<file path="src/rtl/unsigned_mul_add_seq_pkg.sv">
// Shared definitions for the unsigned multiply-add engine: the default operand
// width, the FSM state encoding and the width of the iteration counter.
package unsigned_mul_add_seq_pkg;

   localparam int MUL_ADD_WIDTH = 8;

   typedef enum logic [1:0] {
      IDLE = 2'd0,
      RUN  = 2'd1,
      DONE = 2'd2
   } state_t;

   // Counter width needed to index WIDTH iterations; at least one bit.
   function automatic int cnt_width(input int w);
      return (w > 1) ? $clog2(w) : 1;
   endfunction

endpackage

</file>
<file path="src/rtl/unsigned_mul_add_dp.sv">
// Datapath of the unsigned multiply-add engine: multiplier/multiplicand shift
// registers, accumulator, iteration counter and the result register.
// The accumulator is 2*WIDTH bits; q*d + r never exceeds 2^(2W) - 2^W, so no
// carry-out is kept.
module unsigned_mul_add_dp
   import unsigned_mul_add_seq_pkg::*;
#(
   parameter int WIDTH = MUL_ADD_WIDTH
) (
   input  logic                 clk,
   input  logic                 rst,
   input  logic                 load,
   input  logic                 step,
   input  logic                 result_load,
   input  logic [WIDTH-1:0]     quotient,
   input  logic [WIDTH-1:0]     divisor,
   input  logic [WIDTH-1:0]     remainder,
   output logic                 last,
   output logic [2*WIDTH-1:0]   result
);

   localparam int CW = cnt_width(WIDTH);
   localparam logic [CW-1:0] LAST_COUNT = CW'(WIDTH - 1);

   logic [WIDTH-1:0]   mplier;
   logic [2*WIDTH-1:0] mcand;
   logic [2*WIDTH-1:0] acc;
   logic [2*WIDTH-1:0] acc_next;
   logic [CW-1:0]      count;

   // Accumulator value after the current iteration's conditional add; the
   // result register captures it directly so the final add lands in result
   // on the same edge that enters DONE.
   always_comb begin
      acc_next = acc + (mplier[0] ? mcand : '0);
   end

   assign last = (count == LAST_COUNT);

   // Operand latch on accept, one shift-add step per RUN cycle.
   always_ff @(posedge clk) begin
      if (rst) begin
         mplier <= '0;
         mcand  <= '0;
         acc    <= '0;
         count  <= '0;
      end else if (load) begin
         mplier <= quotient;
         mcand  <= {{WIDTH{1'b0}}, divisor};
         acc    <= {{WIDTH{1'b0}}, remainder};
         count  <= '0;
      end else if (step) begin
         acc    <= acc_next;
         mcand  <= mcand << 1;
         mplier <= mplier >> 1;
         count  <= count + 1'b1;
      end
   end

   // Result only updates on entry to DONE and holds through a following RUN.
   always_ff @(posedge clk) begin
      if (rst) begin
         result <= '0;
      end else if (result_load) begin
         result <= acc_next;
      end
   end

endmodule

</file>
<file path="src/rtl/unsigned_mul_add_seq.sv">
// Unsigned multiply-add engine: result = quotient*divisor + remainder, one
// multiplier bit per clock. Reconstructs a dividend from divider outputs.
// Optional operand-consistency flag enabled by defining MUL_ADD_CHECK_EN.
//
// Handshake: start is accepted on a rising edge only while busy=0 (IDLE or
// DONE); operands are sampled on that edge. busy is high for the WIDTH
// iteration cycles that follow; done then rises with result valid and stays
// high until the next accept. start while busy=1 is ignored. rst has priority
// over start.
module unsigned_mul_add_seq
   import unsigned_mul_add_seq_pkg::*;
#(
   parameter int WIDTH = MUL_ADD_WIDTH
) (
   input  logic                 clk,
   input  logic                 rst,
   input  logic                 start,
   input  logic [WIDTH-1:0]     quotient,
   input  logic [WIDTH-1:0]     divisor,
   input  logic [WIDTH-1:0]     remainder,
   output logic                 busy,
   output logic                 done,
   output logic [2*WIDTH-1:0]   result,
   output logic                 invalid
);

   state_t state;
   state_t state_next;
   logic   load;
   logic   step;
   logic   result_load;
   logic   last;

   // State register.
   always_ff @(posedge clk) begin
      if (rst) begin
         state <= IDLE;
      end else begin
         state <= state_next;
      end
   end

   // Next-state and datapath controls.
   always_comb begin
      state_next  = state;
      load        = 1'b0;
      step        = 1'b0;
      result_load = 1'b0;
      case (state)
         IDLE: begin
            if (start) begin
               state_next = RUN;
               load       = 1'b1;
            end
         end
         RUN: begin
            step = 1'b1;
            if (last) begin
               state_next  = DONE;
               result_load = 1'b1;
            end
         end
         DONE: begin
            if (start) begin
               state_next = RUN;
               load       = 1'b1;
            end
         end
         default: begin
            state_next = IDLE;
         end
      endcase
   end

   assign busy = (state == RUN);
   assign done = (state == DONE);

   unsigned_mul_add_dp #(
      .WIDTH (WIDTH)
   ) u_dp (
      .clk         (clk),
      .rst         (rst),
      .load        (load),
      .step        (step),
      .result_load (result_load),
      .quotient    (quotient),
      .divisor     (divisor),
      .remainder   (remainder),
      .last        (last),
      .result      (result)
   );

`ifdef MUL_ADD_CHECK_EN
   // Flag operands that no valid division could have produced; held until
   // the next accept or reset.
   always_ff @(posedge clk) begin
      if (rst) begin
         invalid <= 1'b0;
      end else if (load) begin
         invalid <= (divisor == '0) | (remainder >= divisor);
      end
   end
`else
   assign invalid = 1'b0;
`endif

endmodule

</file>
<file path="config.mk">
export PLATFORM = asap7
export DESIGN_NAME = unsigned_mul_add_seq
export DESIGN_NICKNAME = d
export VERILOG_FILES = /design/src/rtl/unsigned_mul_add_seq_pkg.sv /design/src/rtl/unsigned_mul_add_dp.sv /design/src/rtl/unsigned_mul_add_seq.sv
export SDC_FILE = /design/constraint.sdc
export NUM_CORES = 1
export LEC_CHECK = 0
export CAP_MARGIN = 30
export CORE_ASPECT_RATIO = 2
export CORE_MARGIN = 3
export CORE_UTILIZATION = 35
export CORNER = BC
export CTS_CLUSTER_DIAMETER = 15
export DETAILED_ROUTE_END_ITERATION = 6
export DONT_BUFFER_PORTS = 1
export PLACE_DENSITY = 0.52
export SLEW_MARGIN = 0
export SYNTH_ARGS = -nofsm -noshare
export SYNTH_HDL_FRONTEND = slang
export SYNTH_SLANG_ARGS = --single-unit
export TNS_END_PERCENT = 5
</file>
<file path="constraint.sdc">
# times in ps, capacitances in fF
create_clock -name clk -period 410 [get_ports clk]
set_input_delay 20.5 -clock clk [delete_from_list [all_inputs] [get_ports clk]]
set_output_delay 20.5 -clock clk [all_outputs]
set_load 10 [all_outputs]
</file>
==> summary.md, run 1 <==
| Metric | Value |
|---|---|
| Core ar. | 177 µm² |
| Wire per inst | 2.50 µm |
| Drt first-iter violations | 105 |
| Worst EP required | 448 ps |
| Area after DPL | 64.5 µm² |
| Synth Flop Type | DFFHQNx1 |
| DPL Wire Length | 1.25 mm |
| Worst slew margin | 49.6% |
| Crit-path max cell delay | 57 ps |
| Height of the die | 25.1 µm |
| Syn_area_per_cell | 0.125 µm² |
| Area share of the largest cell type after synthesis | 28.0% |
| Power density over the cells | 8470 nW/µm² |
| Yosys top cell by area | DFFHQNx1 |
| CTS tree | done |
| Final hold slack | 2.81 ps |
| Sequential element share of the synthesized area | 28.0% |
| Gr usage total | 5.09% |
| M3 Track Usage GR | 12.3% |
| VDD IR-drop max | 1790 µV |
| Worst path most repeated cell | AO32x1 |
| Ys Warns | 1 |
| Critical path's top delay family | compound AO/OA/AOI/OAI gates |
| Cell Rows | 69 |
| Fin area | 69.3 µm² |
| Overall power consumption | 0.000587 W |
| Slowest stage cell, crit path | DFFHQNx1 |
| Worst Path Arrival | 361 ps |
| Adder-cell share of the synthesized area | 1.15% |
| First-pass GRT wire length | 2.46 mm |
| Via/cell ratio | 6.93 |
| Initial core utilization | 35.9% |
| Number of synthesized register bits | 61 |
| CP cell instances | OR3x1, FAx1, INVx1, OR3x4, AO32x1, AO32x1, AOI21x1, AO211x2, AND4x2 |
| Xor/xnor cell area share of the yosys netlist | 7.06% |
| Count of unique library cells instantiated by Yosys | 44 |
| Ant diodes | 0 |
| Final setup vio count | 0 |
| TritonCTS Buffers | 9 |
| Register area | 17.8 µm² |
| Final Hold Viols | 0 |
| Simple-Gate Fraction of Synth Area | 24.7% |
| Status | finished, final reports clean |
| Final Cycle Share | 78.6% |
| Via Count | 4614 |
| Htree depth | 3 |
| Max Root-Sink Buffers | 2 |
| Port bufs | 0 |
| Fin crit period | 322 ps |
| Worst Skew | 3.24 ps |
| P&R area growth vs syn | 8.94% |
| Crit Path Max Fanout | 7 |
| WP buf/inv | 1 |
| Slew @ Worst Pin | 161 ps |
| Ys async rst share | 0% |
| Post-DRT Antenna Nets | 0 |
| Drt drc | 0 |
| Final Slew Violations | 0 |
| Total grt overflow | 0 |
| Hold Path Class | primary input to flop |
| Die ar. | 389 µm² |
| Layout cell share with drive strength beyond 1 | 40.5% |
| Mapped Cells | 509 |
| Area occupied by multi-input gates | 39.9 µm² |
| Critical Path End Type | flop |
| Syn_nets | 537 |
| Clock Sinks | 61 |
| Setup TNS | 0 ps |
| Startpoint types | flop |
| Synth area leaders | DFFHQNx1 (28%), OA211x2 (6.6%), XNOR2x2 (6.1%) |
| Die span in x | 15.5 µm |
| Maxcap violations | 0 |
| Max frequency | 3100 MHz |
| Post-CTS sizing | 0 |
| IO Count | 46 |
| Largest net degree at the start of global routing | 39 |
| Most Used Layer, Global Route | M3 |
| Drt pass-1 iters | 4 |
| Aggregate routed wire length | 1.66 mm |
| Vias in the first global route | 4362 |
| Main combinational cell family by area after synthesis | compound AO/OA/AOI/OAI gates |
| Routability-driven placement congestion ratio | 0.581 |
| Filler cell count | 874 |
| Leak pwr | 43.8 nW |
| Clock root buffer | BUFx4 |
| Skew-Pair Late Insertion Delay | 48 ps |
| M2 usage | 8.17% |
| Clock-pin slew on the worst setup and hold paths | 16 ps |
| Number of setup buffers added after CTS | 0 |
| Final net count | 551 |
| Setup Crit Path Kind | flop to flop |
| RSZ-0062 raised after global routing | false |
| Synthesized area | 63.6 µm² |
| Compound-Gate Fraction of Synth Area | 29.8% |
| Hold_buf cts | 38 |
| M4 Use GR | 2.28% |
==> path summary, 6_finish.rpt <==
kind	startpoint	to	slack, ps	cells after the start
worst max-delay path	u_dp.mplier[0]$_SDFFE_PP0P_	u_dp.result[14]$_SDFFE_PP0P_	88	9
worst min-delay path	start	state[1]$_SDFFE_PP0P_	3	4
worst max register to register	u_dp.mplier[0]$_SDFFE_PP0P_	u_dp.result[14]$_SDFFE_PP0P_	88	9
worst min register to register	u_dp.mplier[6]$_SDFFE_PP0P_	u_dp.mplier[6]$_SDFFE_PP0P_	38	1
==> per-stage QoR <==
stage | std cells | setup slack (ps) | utilization (%)
finish | 666 | 87.7 | 39.1
global route | 666 | 80.8 | 39.1
global placement | 612 | 92.2 | 36.5
floorplan | 509 | 76.1 | -
detailed placement | 612 | 87.2 | 36.5
CTS | 666 | 87.8 | 39.1
==> placed cells by master, fill, tap and decap left out, drive strengths merged, types with 4 or more instances in the layout <==
cell type / synthesis / routed
AO211: 5 / 5
AO21: 34 / 34
OR2: 21 / 21
MAJ: 4 / 4
AO221: 6 / 6
AND3: 20 / 20
AND2: 26 / 26
AO31: 4 / 4
AO22: 5 / 5
AND4: 6 / 6
OR3: 23 / 23
DFFHQN: 61 / 61
OR4: 5 / 5
INV: 54 / 58
XNOR2: 24 / 24
NAND2: 37 / 37
OA31: 5 / 5
BUF: 40 / 55
NOR2: 25 / 25
AOI211: 6 / 6
XOR2: 4 / 4
AOI21: 10 / 10
OA21: 17 / 17
AO32: 9 / 9
NAND3: 4 / 4
OA211: 36 / 36
OAI21: 6 / 6
==> Yosys cell counts (all sizes together), types with 17 or more instances <==
cell and n:
OR3 23, OR2 21, DFFHQN 61, BUF 40, XNOR2 24, OA211 36, NAND2 37, NOR2 25
AO21 34, AND2 26, OA21 17, AND3 20, INV 54
==> worst register-to-register path: stages (launching register included) <==
cell      delay, ps
DFFHQNx1         57
OR3x1            36
FAx1             29
INVx1            19
OR3x4            37
AO32x1           27
AO32x1           28
AOI21x1          26
AO211x2          31
AND4x2           24
==> cell type report <==
cell class / count / share of cell area [%]
clock inverter: 4 / 0.463
inverter: 54 / 3.41
sequential: 61 / 25.7
tap: 138 / 5.81
clock buffer: 12 / 2.40
timing repair buffer: 43 / 4.63
tie: 1 / 0.0631
multi-input combinational: 353 / 57.6
==> sequential cells by signal (all words and copies together) (netlist names) <==
| name | count |
|---|---|
| u_dp.acc | 16 |
| u_dp.mcand | 16 |
| u_dp.result | 16 |
| state | 2 |
| u_dp.mplier | 8 |
| u_dp.count | 3 |
==> report_power, final <==
| part | leakage (nW) | internal [W] | switching, W |
|---|---|---|---|
| Sequential | 9.96 | 0.000240 | 0.0000212 |
| Clock | 1.64 | 0.000110 | 0.0000945 |
| Combinational | 32.2 | 0.0000618 | 0.0000597 |
| Total | 43.8 | 0.000411 | 0.000175 |
==> per-layer routing <==
metal	routed length (µm)	vias up	part of all wire (%)
M7	0	-	0
M6	0	0	0
M5	57	0	3.4
M4	148	32	8.9
M3	940	191	56
M2	517	2603	31
M1	-	1788	-
==> logic make-up after synthesis <==
group	Yosys count
AND/OR/NAND/NOR	169
other	1
flip-flops	61
adder cells (fa/ha/maj)	5
XOR/XNOR	28
buffers and inverters	94
AO/OA/AOI/OAI	151
No activity file was read; power rests on OpenSTA's default activity.
==> run 2, diff against run 1 <==
Settings changed: PLACE_DENSITY 0.52 to 0.54.
Clock period 410 ps to 260 ps, I/O delays scaled along.
==> summary.md, run 2 (synthesis gave the netlist of run 1 again) <==
| Metric | Value |
|---|---|
| Status | finished with violations (was finished, final reports clean) |
| Failing checks | setup timing |
| Worst path most repeated cell | AO32x1 (unchanged) |
| Height of the die | 25.1 µm (unchanged) |
| Register area | 17.8 µm² (unchanged) |
| Hold Path Class | primary input to flop (unchanged) |
| VDD IR-drop max | 5100 µV (was 1790 µV) |
| Clock root buffer | BUFx4 (unchanged) |
| Placed insts | 648 (was 612) |
| Worst R2R Setup Slack | -21 ps (was 88 ps) |
| Post-DRT Antenna Nets | 0 (unchanged) |
| Drt drc | 0 (unchanged) |
| Final Hold Viols | 0 (unchanged) |
| Clock-pin slew on the worst setup and hold paths | 16 ps (about the same) |
| Worst EP required | 299 ps (was 448 ps) |
| IO Count | 46 (unchanged) |
| Most common cell after layout, fill and taps aside | DFFHQNx1 (unchanged) |
| Core ar. | 177 µm² (unchanged) |
| Slowest stage cell, crit path | DFFHQNx1 (unchanged) |
| First-pass GRT wire length | 2.54 mm (was 2.46 mm) |
| Worst reg-to-reg path cell count | 9 (unchanged) |
| Clock Sinks | 61 (unchanged) |
| Layout cell share with drive strength beyond 1 | 46.2% (was 40.5%) |
| Setup Crit Path Kind | flop to flop (unchanged) |
| Final hold slack | 2.86 ps (was 2.81 ps) |
| Critical Path End Type | flop (unchanged) |
| Critical path's top delay family | compound AO/OA/AOI/OAI gates (unchanged) |
| Routability-driven placement congestion ratio | 0.597 (was 0.581) |
| Drt first-iter violations | 139 (was 105) |
| TritonCTS Buffers | 9 (unchanged) |
| Overall power consumption | 0.000963 W (was 0.000587 W) |
| Power density over the cells | 13000 nW/µm² (was 8470 nW/µm²) |
| Aggregate routed wire length | 1.70 mm (was 1.66 mm) |
| Die ar. | 389 µm² (unchanged) |
| Slew @ Worst Pin | 95.1 ps (was 161 ps) |
| Leading cell types in the layout, fill and taps excluded | DFFHQNx1 (61), BUFx2 (56), INVx1 (53) (was DFFHQNx1 (61), INVx1 (54), BUFx2 (39)) |
| Vias in the first global route | 4591 (was 4362) |
| Via/cell ratio | 6.64 (was 6.93) |
| Worst Path Arrival | 321 ps (was 361 ps) |
| Via Count | 4780 (was 4614) |
| Total grt overflow | 0 (unchanged) |
| Wire per inst | 2.36 µm (was 2.50 µm) |
| Ant diodes | 0 (unchanged) |
| Layout Cells excl Fill | 720 (was 666) |
| CP cell instances | OR3x1, FAx1, INVx1, OR3x4, AO32x1, AO32x1, AOI21x1, AO211x2, AND4x2 (unchanged) |
| Area occupied by multi-input gates | 39.9 µm² (unchanged) |
| Port bufs | 0 (unchanged) |
| Filler cell count | 896 (was 874) |
| Crit Path Max Fanout | 5 (was 7) |
| WP depth | 9 (unchanged) |
| Initial core utilization | 35.9% (unchanged) |
| Die span in x | 15.5 µm (unchanged) |
| Largest net degree at the start of global routing | 39 (unchanged) |
| Maxcap violations | 0 (unchanged) |
| Final net count | 605 (was 551) |
| Max frequency | 3550 MHz (was 3100 MHz) |
| Htree depth | 3 (unchanged) |
| WP buf/inv | 1 (unchanged) |
| Worst Slack Setup Final | -21.4 ps (was 87.7 ps) |
| Crit path from | u_dp.mplier[0]$_SDFFE_PP0P_ (unchanged) |
| Leak pwr | 49.4 nW (was 43.8 nW) |
| Crit-path max cell delay | 47 ps (was 57 ps) |
| Drt pass-1 iters | 4 (unchanged) |
| R2r startpoint | u_dp.mplier[0]$_SDFFE_PP0P_ (unchanged) |
| CTS tree | done (unchanged) |
| DPL Wire Length | 1.31 mm (was 1.25 mm) |
| Cell Rows | 69 (unchanged) |
| Worst Skew | 3.16 ps (was 3.24 ps) |
| P&R area growth vs syn | 16.4% (was 8.94%) |
| Worst slew margin | 70.3% (was 49.6%) |
| Final Cycle Share | 108% (was 78.6%) |
| RSZ-0062 raised after global routing | true (was false) |
| Final setup vio count | 18 (was 0) |
| Fin crit period | 281 ps (was 322 ps) |
| Max Root-Sink Buffers | 2 (unchanged) |
| Largest regs | u_dp.acc (16), u_dp.mcand (16), u_dp.result (16) (unchanged) |
| Worst Hold Depth | 4 (unchanged) |
| Startpoint types | flop (unchanged) |
| Gr usage total | 5.26% (was 5.09%) |
| Min-Delay Startpoint | divisor[4] (was start) |
| Skew-Pair Late Insertion Delay | 48 ps (about the same) |
| Final Slew Violations | 0 (unchanged) |
[run 2: cell types whose count changed in the layout (fill, tap and decap cells not counted), moves of 2 or more]
cell,change
BUFx2,+17
BUFx3,+34
BUFx4f,+3
BUFx6f,+2
INVx3,-2
[run 2: worst paths after layout]
kind,end
max,u_dp.acc[14]$_SDFFE_PP0P_
max reg2reg,u_dp.acc[14]$_SDFFE_PP0P_
min reg2reg,u_dp.mplier[6]$_SDFFE_PP0P_
min,u_dp.mcand[4]$_SDFFE_PP0P_
[run 2: power by group]
part,switching [W],internal [W]
Sequential,0.0000260,0.000378
Combinational,0.000108,0.000117
Clock,0.000141,0.000193
[run 2: worst register-to-register path, stage by stage, from the launching register on]
cell and delay, ps:
DFFHQNx1 47, OR3x1 30, FAx1 26, INVx1 14
OR3x4 36, AO32x1 26, AO32x1 28, AOI21x1 20
AO211x2 24, AND4x2 25
[run 2: layer usage]
metal	vias to the layer above	global-route usage (%)	routed length, µm
M5	0	1.83	56
M4	36	2.33	160
M7	-	0	0
M1	1896	-	-
M2	2656	8.22	508
M6	0	0	0
M3	192	12.8	973
[run 2: per-stage QoR]
stage               setup TNS, ps  utilization (%)  worst slack (ps)  instance area (µm²)
CTS                          -152             41.8             -20.4                 74.0
floorplan                    -483                -             -66.2                 63.9
finish                       -142             41.8             -21.4                 74.0
detailed placement           -268             38.3             -28.3                 67.8
global route                 -283             41.8             -28.1                 74.0
global placement             -236             38.3             -26.2                 67.8
[run 2: timing repair]
action,CTS,global route
gates resized for setup,1,1
setup buffers,1,0
setup endpoints to repair,19,23
hold endpoints to repair,35,0
hold buffers,55,0
gates cloned,0,0
pin swaps,5,1
[run 2: final cells by class]
cell class | instances | share of cell area [%]
repair buffers | 97 | 10.6
tie cells | 1 | 0.0591
multi-input cells | 353 | 53.9
clock buffers | 15 | 2.72
flip-flops and latches | 61 | 24.0
inverters | 54 | 3.21
clock inverters | 1 | 0.0985
well taps | 138 | 5.44
==> run 3, diff against run 2 <==
Settings changed: SYNTH_HIERARCHICAL from default to 1, SYNTH_MINIMUM_KEEP_SIZE from default to 0.
==> summary.md, run 3 <==
| Metric | Value |
|---|---|
| Status | finished, final reports clean (was finished with violations) |
| Clock root buffer | BUFx4 (unchanged) |
| VDD IR-drop max | 5200 µV (was 5100 µV) |
| TritonCTS Buffers | 9 (unchanged) |
| Worst Skew | 4.39 ps (was 3.16 ps) |
| Number of setup buffers added after CTS | 0 (was 1) |
| First-pass GRT wire length | 2.47 mm (was 2.54 mm) |
| Area share of the largest cell type after synthesis | 27.7% (was 28.0%) |
| Worst Slack Setup Final | 2.42 ps (was -21.4 ps) |
| Overall power consumption | 0.00108 W (was 0.000963 W) |
| Final hold slack | 2.58 ps (was 2.86 ps) |
| Leak pwr | 49.9 nW (was 49.4 nW) |
| WP depth | 9 (unchanged) |
| Aggregate routed wire length | 1.63 mm (was 1.70 mm) |
| Sequential element share of the synthesized area | 27.7% (was 28.0%) |
| Register area | 17.8 µm² (about the same) |
| Critical Path Sink | u_dp/result[14]$_SDFFE_PP0P_ (was u_dp.acc[14]$_SDFFE_PP0P_) |
| Synth area leaders | DFFHQNx1 (28%), OA211x2 (6.9%), AO21x1 (6.1%) (was DFFHQNx1 (28%), OA211x2 (6.6%), XNOR2x2 (6.1%)) |
| Largest regs | u_dp/acc (16), u_dp/mcand (16), u_dp/result (16) (was u_dp.acc (16), u_dp.mcand (16), u_dp.result (16)) |
| Leading cell types in the layout, fill and taps excluded | BUFx2 (76), DFFHQNx1 (60), INVx1 (57) (was DFFHQNx1 (61), BUFx2 (56), INVx1 (53)) |
| Number of synthesized register bits | 61 (unchanged) |
| Drt drc | 0 (unchanged) |
| Worst EP required | 301 ps (was 299 ps) |
| Power density over the cells | 14200 nW/µm² (was 13000 nW/µm²) |
| Initial core utilization | 35.8% (was 35.9%) |
| Count of unique library cells instantiated by Yosys | 48 (was 44) |
| Commonest cells post-synth | DFFHQNx1 (61), INVx1 (57), AO21x1 (45), NAND2x1 (42), OA211x2 (38) (was DFFHQNx1 (61), INVx1 (54), NAND2x1 (37), OA211x2 (36), AO21x1 (34)) |
| Clock-pin slew on the worst setup and hold paths | 18 ps (was 16 ps) |
| Core ar. | 180 µm² (was 177 µm²) |
| Drt first-iter violations | 87 (was 139) |
| Filler cell count | 933 (was 896) |
| Crit Path Max Fanout | 4 (was 5) |
| Critical path's top delay family | simple AND/OR/NAND/NOR gates (was compound AO/OA/AOI/OAI gates) |
| CTS tree | done (unchanged) |
| Via Count | 4709 (was 4780) |
| Setup Crit Path Kind | flop to flop (unchanged) |
| Via/cell ratio | 6.25 (was 6.64) |
| Post-DRT Antenna Nets | 0 (unchanged) |
| RSZ-0062 raised after global routing | true (unchanged) |
| Mapped Cells | 530 (was 509) |
| Ys async rst share | 0% (unchanged) |
| Worst reg-to-reg path cell count | 9 (unchanged) |
| Final setup vio count | 0 (was 18) |
| Startpoint types | flop (unchanged) |
| Slowest stage cell, crit path | DFFHQNx2 (was DFFHQNx1) |
| Final Slew Violations | 0 (unchanged) |
| Ys Warns | 33 (was 1) |
| Setup TNS | 0 ps (was -142 ps) |
| Clock Sinks | 61 (unchanged) |
| Routability-driven placement congestion ratio | 0.574 (was 0.597) |
| Die span in x | 15.6 µm (was 15.5 µm) |
| Setup WS pre-CTS | -3.18 ps (was -28.3 ps) |
| Yosys top cell by area | DFFHQNx1 (unchanged) |
| Syn_nets | 558 (was 537) |
| Max Root-Sink Buffers | 2 (unchanged) |
| Final net count | 636 (was 605) |
| Final Cycle Share | 99.1% (was 108%) |
| P&R area growth vs syn | 18.2% (was 16.4%) |
| Wire per inst | 2.16 µm (was 2.36 µm) |
| Most common cell in the netlist | DFFHQNx1 (unchanged) |
| R2r startpoint | u_dp/mplier[0]$_SDFFE_PP0P_ (was u_dp.mplier[0]$_SDFFE_PP0P_) |
| Crit-path max cell delay | 47 ps (about the same) |
| Maxcap violations | 0 (unchanged) |
| Port bufs | 0 (unchanged) |
| Final Hold Viols | 0 (unchanged) |
| Cell Rows | 70 (was 69) |
| Layout cell share with drive strength beyond 1 | 45.7% (was 46.2%) |
| IO Count | 46 (unchanged) |
| Syn_area_per_cell | 0.121 µm² (was 0.125 µm²) |
| Synth Flop Type | DFFHQNx1 (unchanged) |
| Ant diodes | 0 (unchanged) |
| Drt pass-1 iters | 3 (was 4) |
| Hold Path Class | primary input to flop (unchanged) |
| FF-to-FF End | u_dp/result[14]$_SDFFE_PP0P_ (was u_dp.acc[14]$_SDFFE_PP0P_) |
| Worst Path Arrival | 299 ps (was 321 ps) |
| Worst slew margin | 74.3% (was 70.3%) |
| Area occupied by multi-input gates | 40.3 µm² (was 39.9 µm²) |
| Max frequency | 3880 MHz (was 3550 MHz) |
| Worst Hold Depth | 4 (unchanged) |
| Util after Layout | 42.3% (was 41.8%) |
| Height of the die | 25.2 µm (was 25.1 µm) |
| WP buf/inv | 1 (unchanged) |
| Crit path from | u_dp/mplier[0]$_SDFFE_PP0P_ (was u_dp.mplier[0]$_SDFFE_PP0P_) |
| Skew-Pair Late Insertion Delay | 49 ps (was 48 ps) |
| Worst R2R Setup Slack | 2 ps (was -21 ps) |
| Synthesized area | 64.3 µm² (was 63.6 µm²) |
| Critical Path End Type | flop (unchanged) |
| Most common cell after layout, fill and taps aside | BUFx2 (was DFFHQNx1) |
| CP cell instances | OR3x2, FAx1, INVx1, OR3x1, AO32x1, AND3x2, OR3x1, NAND3x1, AO32x1 (was OR3x1, FAx1, INVx1, OR3x4, AO32x1, AO32x1, AOI21x1, AO211x2, AND4x2) |
| Total grt overflow | 0 (unchanged) |
| Gr usage total | 4.99% (was 5.26%) |
| Largest net degree at the start of global routing | 39 (unchanged) |
| Htree depth | 3 (unchanged) |
| Die ar. | 392 µm² (was 389 µm²) |
| DPL Wire Length | 1.28 mm (was 1.31 mm) |
| Fin crit period | 258 ps (was 281 ps) |
| Vias in the first global route | 4590 (was 4591) |
| Slew @ Worst Pin | 82.2 ps (was 95.1 ps) |
## run 3: cell types whose count changed in the layout (fill, tap and decap cells not counted), moves of 6 or more
cell / previous run / this run
XOR2x2: 4 / 11
OR2x2: 18 / 12
BUFx3: 39 / 32
BUFx2: 56 / 76
NOR2x1: 25 / 35
AO21x1: 34 / 45
AND2x2: 26 / 33
XNOR2x2: 24 / 17
## run 3: metrics by stage
step / std cells / area (µm²)
6_report: 753 / 76.0
5_1_grt: 753 / 76.0
4_1_cts: 752 / 75.8
3_5_place_dp: 662 / 68.0
3_3_place_gp: 662 / 68.0
2_1_floorplan: 530 / 64.6
## run 3: repair_timing
item / CTS / global route
resized for setup: 0 / 1
hold buffers: 74 / 1
endpoints found under the hold margin: 39 / 1
setup endpoints to repair: 0 / 9
## run 3: where the power goes
group          total (W)  switching [W]  internal, W  leakage [nW]
sequential      0.000416      0.0000344     0.000382          10.0
combinational   0.000283       0.000129     0.000155          37.8
clock           0.000381       0.000151     0.000230          2.10
## run 3: worst min-delay path, stage by stage
cell	delay [ps]
BUFx2	11
AO21x1	13
BUFx2	12
AND2x2	13
## run 3: final cells by class
type                            instances  share of cell area, %
Multi-Input combinational cell        366                   53.1
Sequential cell                        61                   23.4
Timing Repair Buffer                  110                   11.5
Tap cell                              140                   5.37
Inverter                               59                   3.45
Clock buffer                           14                   2.92
Clock inverter                          2                  0.249
Tie cell                                1                 0.0576
## run 3: logic make-up after synthesis
logic type                 count (synthesis)  synth area share [%]
adders and majority gates                  8                  1.75
other                                      1                0.0681
and+or+nand+nor                          179                  26.0
AOI/OAI and AO/OA                        146                  26.6
xor gates and xnor gates                  33                  8.35
DFF                                       61                  27.7
buffers and inverters                    102                  9.60
## run 3: how the worst min path moves through the flow
stage               slack [ps]                           to    startpoint
floorplan                   16   u_dp/mcand[0]$_SDFFE_PP0P_    divisor[0]
global placement            10  u_dp/mplier[7]$_SDFFE_PP0P_           rst
detailed placement          10  u_dp/mplier[7]$_SDFFE_PP0P_           rst
CTS                        0.2     u_dp/acc[3]$_SDFFE_PP0P_  remainder[3]
global route               0.3     u_dp/acc[3]$_SDFFE_PP0P_  remainder[3]
finish                       3     u_dp/acc[3]$_SDFFE_PP0P_  remainder[3]
## run 3: routing by layer
metal | share of wire (%) | global-route usage [%] | wire [µm]
M2 | 31 | 8.04 | 501
M3 | 58 | 12.0 | 939
M4 | 6.9 | 1.79 | 112
M5 | 4.5 | 2.01 | 73
M6 | 0 | 0 | 0
M7 | 0 | 0 | 0
